File: config.mk
export PLATFORM = ihp-sg13g2
export DESIGN_NAME = eth_rx_frame_trimmer_512
export DESIGN_NICKNAME = d
export VERILOG_FILES = /design/src/rtl/eth_rx_frame_trimmer_512.sv
export SDC_FILE = /design/constraint.sdc
export NUM_CORES = 1
export LEC_CHECK = 0
export ABC_AREA = 1
export BUFFER_PORTS_ARGS = -buffer_cell sg13g2_buf_2
export CORE_AREA = 18 18 417 420
export DETAILED_ROUTE_END_ITERATION = 16
export DIE_AREA = 0 0 435 438
export PLACE_DENSITY = 0.63
export SYNTH_ARGS = -nofsm -noshare
export SYNTH_HDL_FRONTEND = slang
export SYNTH_SLANG_ARGS = --single-unit
File: constraint.sdc
create_clock -name net_clk -period 3.7 [get_ports net_clk]
set_input_delay 0.185 -clock net_clk [delete_from_list [all_inputs] [get_ports net_clk]]
set_output_delay 0.185 -clock net_clk [all_outputs]
set_load 0.03 [all_outputs]
File: src/rtl/eth_rx_frame_trimmer_512.sv
// RX frame trimmer for the 512-bit CMAC path: strips IPv4 min-size padding, drops runts, truncates oversize frames.
// Statistics counters are built only when RX_TRIM_STATS_EN is defined; otherwise stat_* are tied to zero.
module eth_rx_frame_trimmer_512 #(
    parameter int MAX_FRAME_BYTES = 9216,
    parameter int CNT_WIDTH       = 32
) (
    input  logic                 net_clk,
    input  logic                 sys_reset,
    input  logic                 s_axis_tvalid,
    output logic                 s_axis_tready,
    input  logic [511:0]         s_axis_tdata,
    input  logic [63:0]          s_axis_tkeep,
    input  logic                 s_axis_tlast,
    output logic                 m_axis_tvalid,
    input  logic                 m_axis_tready,
    output logic [511:0]         m_axis_tdata,
    output logic [63:0]          m_axis_tkeep,
    output logic                 m_axis_tlast,
    output logic [CNT_WIDTH-1:0] stat_frames,
    output logic [CNT_WIDTH-1:0] stat_trimmed,
    output logic [CNT_WIDTH-1:0] stat_runt,
    output logic [CNT_WIDTH-1:0] stat_truncated
);

    localparam logic [1:0]  S_HEAD    = 2'd0;
    localparam logic [1:0]  S_BODY    = 2'd1;
    localparam logic [1:0]  S_DROP    = 2'd2;
    localparam logic [31:0] MAX_BYTES = 32'(MAX_FRAME_BYTES);

    logic [1:0]   state_q, state_d;
    logic [15:0]  byte_cnt_q, byte_cnt_d;
    logic         m_tvalid_q, m_tvalid_d;
    logic [511:0] m_tdata_q, m_tdata_d;
    logic [63:0]  m_tkeep_q, m_tkeep_d;
    logic         m_tlast_q, m_tlast_d;

    logic         accept;
    logic         fwd;
    logic [6:0]   nb;
    logic [15:0]  ethertype;
    logic [3:0]   ip_ver;
    logic [15:0]  tot_len;
    logic [16:0]  trim_len;
    logic [63:0]  trim_keep;
    logic [16:0]  cnt_sum;
    logic         is_runt;
    logic         trim_ok;
    logic         over_limit;

    assign s_axis_tready = !m_tvalid_q || m_axis_tready;
    assign accept        = s_axis_tvalid && s_axis_tready;

    always_comb begin
        nb = '0;
        for (int i = 0; i < 64; i++) begin
            nb = nb + {6'd0, s_axis_tkeep[i]};
        end
    end

    // Header fields are only meaningful on the first beat of a frame.
    assign ethertype = {s_axis_tdata[8*12 +: 8], s_axis_tdata[8*13 +: 8]};
    assign ip_ver    = s_axis_tdata[8*14+4 +: 4];
    assign tot_len   = {s_axis_tdata[8*16 +: 8], s_axis_tdata[8*17 +: 8]};
    assign trim_len  = {1'b0, tot_len} + 17'd14;

    always_comb begin
        trim_keep = '0;
        for (int i = 0; i < 64; i++) begin
            trim_keep[i] = (17'(i) < trim_len);
        end
    end

    assign is_runt = (state_q == S_HEAD) && s_axis_tlast && (nb < 7'd14);
    assign trim_ok = (state_q == S_HEAD) && s_axis_tlast && (ethertype == 16'h0800) &&
                     (ip_ver == 4'h4) && (tot_len >= 16'd20) && (trim_len < {10'd0, nb});

    // A header beat starts a fresh count, so the stale byte_cnt_q is ignored there.
    assign cnt_sum    = ((state_q == S_HEAD) ? 17'd0 : {1'b0, byte_cnt_q}) + {10'd0, nb};
    assign over_limit = !s_axis_tlast && ({15'd0, cnt_sum} >= MAX_BYTES);

    always_comb begin
        state_d    = state_q;
        byte_cnt_d = byte_cnt_q;
        fwd        = 1'b0;
        if (accept) begin
            case (state_q)
                S_HEAD, S_BODY: begin
                    if (!is_runt) begin
                        fwd        = 1'b1;
                        byte_cnt_d = cnt_sum[15:0];
                        if (over_limit) begin
                            state_d = S_DROP;
                        end else if (s_axis_tlast) begin
                            state_d = S_HEAD;
                        end else begin
                            state_d = S_BODY;
                        end
                    end
                end
                S_DROP: begin
                    if (s_axis_tlast) begin
                        state_d = S_HEAD;
                    end
                end
                default: state_d = S_HEAD;
            endcase
        end
    end

    always_comb begin
        m_tvalid_d = m_tvalid_q;
        m_tdata_d  = m_tdata_q;
        m_tkeep_d  = m_tkeep_q;
        m_tlast_d  = m_tlast_q;
        if (fwd) begin
            m_tvalid_d = 1'b1;
            m_tdata_d  = s_axis_tdata;
            m_tkeep_d  = trim_ok ? trim_keep : s_axis_tkeep;
            m_tlast_d  = s_axis_tlast || over_limit;
        end else if (m_axis_tready) begin
            m_tvalid_d = 1'b0;
        end
    end

    always_ff @(posedge net_clk) begin
        if (sys_reset) begin
            state_q    <= S_HEAD;
            byte_cnt_q <= '0;
            m_tvalid_q <= 1'b0;
            m_tdata_q  <= '0;
            m_tkeep_q  <= '0;
            m_tlast_q  <= 1'b0;
        end else begin
            state_q    <= state_d;
            byte_cnt_q <= byte_cnt_d;
            m_tvalid_q <= m_tvalid_d;
            m_tdata_q  <= m_tdata_d;
            m_tkeep_q  <= m_tkeep_d;
            m_tlast_q  <= m_tlast_d;
        end
    end

    assign m_axis_tvalid = m_tvalid_q;
    assign m_axis_tdata  = m_tdata_q;
    assign m_axis_tkeep  = m_tkeep_q;
    assign m_axis_tlast  = m_tlast_q;

`ifdef RX_TRIM_STATS_EN
    logic [CNT_WIDTH-1:0] frames_q, frames_d;
    logic [CNT_WIDTH-1:0] trimmed_q, trimmed_d;
    logic [CNT_WIDTH-1:0] runt_q, runt_d;
    logic [CNT_WIDTH-1:0] truncated_q, truncated_d;

    function automatic logic [CNT_WIDTH-1:0] sat_inc(input logic [CNT_WIDTH-1:0] v, input logic en);
        return (en && !(&v)) ? v + CNT_WIDTH'(1) : v;
    endfunction

    // Events are counted when the beat is loaded into the output register.
    always_comb begin
        frames_d    = sat_inc(frames_q, fwd && m_tlast_d);
        trimmed_d   = sat_inc(trimmed_q, fwd && trim_ok);
        runt_d      = sat_inc(runt_q, accept && is_runt);
        truncated_d = sat_inc(truncated_q, fwd && over_limit);
    end

    always_ff @(posedge net_clk) begin
        if (sys_reset) begin
            frames_q    <= '0;
            trimmed_q   <= '0;
            runt_q      <= '0;
            truncated_q <= '0;
        end else begin
            frames_q    <= frames_d;
            trimmed_q   <= trimmed_d;
            runt_q      <= runt_d;
            truncated_q <= truncated_d;
        end
    end

    assign stat_frames    = frames_q;
    assign stat_trimmed   = trimmed_q;
    assign stat_runt      = runt_q;
    assign stat_truncated = truncated_q;
`else
    assign stat_frames    = '0;
    assign stat_trimmed   = '0;
    assign stat_runt      = '0;
    assign stat_truncated = '0;
`endif

endmodule

# After elaboration in Yosys (flattened, before gate mapping)
# Cells that the tools add are included.
[classes] n_addsub=65 magnitude_cmp=68 n_eq_ne=6 mux=12 bitwise=1 reduce_logical=17
[op_table] op="6-bit by 17-bit < comparator with 1-bit output (first input constant)" n=32
[op_table] op="7-bit by 1-bit adder with 7-bit output" n=57
[op_table] op="5-bit by 17-bit < comparator with 1-bit output (first input constant)" n=16
[op_table] op="4-bit by 17-bit < comparator with 1-bit output (first input constant)" n=8
[op_table] op="3-bit by 17-bit < comparator with 1-bit output (first input constant)" n=4
[op_table] op="64-bit two-way mux" n=1
[op_table] op="1-bit by 17-bit < comparator with 1-bit output (first input constant)" n=2
[op_table] op="2-bit by 17-bit < comparator with 1-bit output (first input constant)" n=2
[op_table] op="16-bit by 4-bit adder with 17-bit output (second input constant)" n=1
[op_table] op="16-bit by 7-bit adder with 17-bit output" n=1
[op_table] op="17-bit by 14-bit greater-or-equal comparator with 1-bit output (second input constant)" n=1
[op_table] op="17-bit by 7-bit < comparator with 1-bit output" n=1
[op_table] op="16-bit by 12-bit equality test with 1-bit output (second input constant)" n=1
[op_table] op="16-bit by 5-bit greater-or-equal comparator with 1-bit output (second input constant)" n=1
[op_table] op="16-bit two-way mux" n=1
[op_table] op="1-bit logical AND" n=8
[op_table] op="6-bit by 1-bit adder with 7-bit output" n=1
[op_table] op="7-bit by 4-bit < comparator with 1-bit output (second input constant)" n=1
[op_table] op="5-bit by 1-bit adder with 6-bit output" n=1
[op_table] op="1-bit two-way mux" n=6
[op_table] op="2-bit two-way mux" n=3
[op_table] op="3-bit AND reduction" n=2
[op_table] op="4-bit by 1-bit adder with 5-bit output" n=1
[op_table] op="3-bit by 1-bit adder with 4-bit output" n=1
[op_table] op="other kinds (13)" n=16
[word_totals] ff_bits=596 in_bits=581

# Depth between registers and ports, before layout
[depth] ltp_word=69 ltp_mapped=56 mapped_depth_nobuf=54

# Worst setup path before layout
# No wires, ideal clock.
[synth_path] path_type="input port to flip-flop" start="in s_axis_tkeep[0]" end="reg m_tlast_q, in the netlist m_axis_tlast" setup_ns=0.119 arrival_time_ns=3.518 t_required_ns=3.581 setup_slack_ns=0.063 stages=42 path_buffers=4 cell_sequence="buf_16 > xnor2_1 > nand2_2 > nand3_1 > nand3_1 > nand3_1 > nand3_1 > nand3_1 > nand2_1 > nand2_2 > nand3_1 > buf_4 > nand3_1 > nand3_1 > buf_4 > nand2_2 > nand2_2 > nand3_1 > [... 6 more ...] > a21oi_2 > xnor2_1 > nor2_2 > o21ai_1 > nand2_2 > nand2_2 > nand2_2 > nand2_2 > nand2_2 > nand2_2 > nand4_1 > nand2_1 > nand2_2 > nor2_2 > nand2_2 > nand2_2 > nand3_1 > nor2b_1"
[synth_between] elab_chain_cells=68 elab_cells_between_ends=72 cone_classes="64 x add/sub; 2 x order compare; 3 x mux; 3 x reduce/logical"
[synth_rtl] element="start: declaration" line_no="12" text="input logic [63:0] s_axis_tkeep,"
[synth_rtl] element="1-bit by 1-bit adder with 2-bit output *" line_no="56" text="nb = nb + {6'd0, s_axis_tkeep[i]};"
[synth_rtl] element="2-bit by 1-bit adder with 3-bit output *" line_no="56"
[synth_rtl] element="3-bit by 1-bit adder with 4-bit output *" line_no="56"
[synth_rtl] element="4-bit by 1-bit adder with 5-bit output *" line_no="56"
[synth_rtl] element="5-bit by 1-bit adder with 6-bit output *" line_no="56"
[synth_rtl] element="6-bit by 1-bit adder with 7-bit output *" line_no="56"
[synth_rtl] element="7-bit by 1-bit adder with 7-bit output * (57 in series)" line_no="56"
[synth_rtl] element="parallel branches: the longest is 5 deep, another holds 16-bit by 7-bit adder with 17-bit output"
[synth_rtl] element="end signal: assignment" line_no="139" text="m_tlast_q <= m_tlast_d;"
[synth_rtl] element="end: declaration" line_no="35" text="logic m_tlast_q, m_tlast_d;"
# Every way passes the cells marked *.
# A chain may end at the register's enable or synchronous reset.

# Final worst setup path
[layout_path] start="in s_axis_tkeep[47]" end="reg m_tdata_q[331], in the netlist m_axis_tdata[331]"
[layout_between] elab_chain_cells=22
[layout_rtl] element="7-bit by 1-bit adder with 7-bit output (17 in series)" line_no="56"
[layout_rtl] element="7-bit by 4-bit < comparator with 1-bit output" line_no="73" text="assign is_runt = (state_q == S_HEAD) && s_axis_tlast && (nb < 7'd14);"
[layout_rtl] element="1-bit logical AND" line_no="73"
[layout_rtl] element="1-bit two-way mux" line_no="88" text="if (!is_runt) begin"
[layout_rtl] element="1-bit two-way mux" line_no="86" text="case (state_q)"
[layout_rtl] element="1-bit two-way mux" line_no="85" text="if (accept) begin"
[layout_rtl] element="end signal: assignment" line_no="137" text="m_tdata_q <= m_tdata_d;"
[layout_rtl] element="end: declaration" line_no="33" text="logic [511:0] m_tdata_q, m_tdata_d;"
# No other way between the ends.

==> flow_summary.toml <==
[floorplanning]
io_pins = 1288
taps = 0
dieArea_mm2 = 0.191
core_area_mm2 = 0.160
initial_core_util_pct = 33.2
row_count = 106
die_h_um = 438
dieWidth_um = 435

[run]
maxCapViolCount = 0

[cells_and_area]
drive_gt1_share_pct = 28.0
final_common_cell = "buf_2"
n_antenna_cell = 0
final_core_util_pct = 57.4
most-common-layout-cells = "buf_2, inv_1, o21ai_1, dfrbpq_1, tiehi"
fillers = 8230
area_growth_pct = 72.7
fin_cells = 6354
fin_nets = 6931

[worst_setup_path]
cp.arrival_ns = 4.17
path_common_cell = "nand2_2"
crit_buf_inv = 11
crit_slowest_cell = "xnor2_1"
cp_top_family = "simple AND/OR/NAND/NOR gates"
worstPathRequired_ns = 3.92
critPathKind = "input pin to flip-flop"
crit_fanout = 8
cp-end-kind = "flip-flop"
startpoint_type = "input pin"
max_stage_delay_ns = 0.18

[synth]
synth_comb_area_leader = "compound AO/OA/AOI/OAI gates"
netlist_instances = 3479
ys_ff_latch = 596
ys_types = 33
syn_area_mm2 = 0.0530
synthSimpleGateAreaFrac_pct = 8.15
synth-xor-area-share_pct = 2.38
ys_seq_area_share_pct = 55.1
synth_warnings = 1
synth.mux.area_fraction_pct = 0
synth-compound-area-share_pct = 22.1
synth_area_per_cell_um2 = 15.2

[timing]
rsz0062_at_grt = "yes"
postLayoutSetupSlackWorst_ns = -0.251
min_period_ns = 3.95
max_freq_mhz = 253
slew_headroom_pct = 79.3
drv_fanout = 1
min_period_over_period_pct = 107
drv_slew = 0
finalHoldViolations = 0
finClkSkew_ns = 0.0352
max_slew.worst_pin.slew_ns = 0.519
final-setup-viol-count = 566

[clock_tree]
insertion_delay_ns = 0.36
cts_max_path_buffers = 3
cts_buffers = 92
path_clk_slew_ns = 0.03
clock_sink_count = 596
clk_root_buffer_cell = "buf_16"
cts_tree = "done"
cts_max_level = 4

[global_route]
antenna_found_initial = 10
grt.total_usage_pct = 12.7
grt_pass1_wl_um = 270000
grt_max_degree = 17
grt_pass1_vias = 32900
globalRouteOverflowTotal = 0

[drt]
routed_wl_um = 202000
first_pass_iters = 5
drt_iter0_drc = 2417
postRouteAntennaNets = 0
drc = 0
wl_per_cell_um = 31.8
vias = 33700
avgViaCountPerCell = 5.30

[place]
hpwl_um = 158000
gp_congestion = 0.661
dp.cells = 5615
portBuffers = 1159
post-place-ws_ns = -0.778

[min_path]
min_path_type = "input pin to flip-flop"

[status]
status = "finished with violations"
violations = "fanout limit, setup timing"
[sequential cells by signal (all words and copies together), names as in the netlist]
signal / cells
byte_cnt_q: 16
m_axis_tdata: 512
m_axis_tkeep: 64
m_axis_tvalid: 1
m_axis_tlast: 1
state_q: 2
[stage by stage]
| step | hold WS, ns | instance area (um^2) | TNS [ns] |
|---|---|---|---|
| 2_1_floorplan | 0.277 | 58300 | 0 |
| 3_3_place_gp | 0.296 | 71800 | -168.78 |
| 3_5_place_dp | 0.303 | 71900 | -276.38 |
| 4_1_cts | 0.00169 | 85000 | -0.216 |
| 5_1_grt | -0.00258 | 91600 | -213.90 |
| 6_report | 0.0527 | 91600 | -66.59 |
[final timing paths]
| check | endpoint | slack (ns) | from | cells past startpoint |
|---|---|---|---|---|
| worst max-delay path | m_axis_tdata[331] | -0.25 | s_axis_tkeep[47] | 45 |
| worst min-delay path | m_axis_tdata[86] | 0.05 | s_axis_tdata[86] | 3 |
| worst max register to register | m_axis_tkeep[46] | 1.59 | state_q[1] | 11 |
| worst min register to register | byte_cnt_q[6] | 0.30 | byte_cnt_q[6] | 2 |
[layer usage]
| metal | part of all wire [%] | wire, um | track usage [%] |
|---|---|---|---|
| Metal5 | 0.16 | 315 | 0 |
| Metal4 | 5.4 | 10900 | 0.675 |
| Metal3 | 43 | 87600 | 20.5 |
| Metal2 | 51 | 103000 | 30.5 |
[synthesized netlist by cell type (all sizes together)]
library cell	count	area share, %
a21oi	664	11
inv	646	6.7
o21ai	609	10
dfrbpq	596	55
buf	354	5.5
nand2	216	3.3
nor2	128	1.8
nand3	83	1.4
xnor2	69	1.9
nand2b	20	0.37
nor2b	20	0.34
nand4	18	0.37
xor2	18	0.49
nor3	9	0.15
and2	6	0.10
nor4	6	0.12
a221oi	5	0.14
a22oi	3	0.061
nand3b	3	0.072
or2	3	0.051
a21o	1	0.024
tiehi	1	0.014
tielo	1	0.014
[cell families (layout without fill, tap and decap cells)]
group,after synthesis,after routing
buffers and inverters,1000,3153
other,2,724
AOI/OAI and AO/OA,1282,1282
DFF,596,596
xor gates and xnor gates,87,87
and+or+nand+nor,512,512
[area by class of cell]
cell class	count	area, um^2	area share, %
clock buffers	97	4400	4.80
clock inverters	1	10.9	0.0119
inverters	646	3590	3.93
multi-input cells	1881	17900	19.6
flip-flops and latches	596	29200	31.9
tie cells	724	5250	5.74
repair buffers	2409	31200	34.1
[worst register-to-register path, stage delays in order, from the launching register on]
cell and delay [ns]:
dfrbpq_1 0.19, nor2_1 0.12, buf_1 0.21, nand2_1 0.22, nor4_1 0.15, nand4_1 0.14
nor3_1 0.19, nand4_1 0.17, nand3b_1 0.14, buf_4 0.12, a221oi_1 0.25, nor2_1 0.09
[repair_timing]
action,CTS,global route
endpoints found under the setup margin,465,596
endpoints found under the hold margin,474,19
resized for setup,94,515
hold buffers,474,19
pin swaps,49,135
setup buffers,42,121
Power is not shown: default switching activity piles up to over one toggle a cycle in this logic, so the estimate is an artifact.
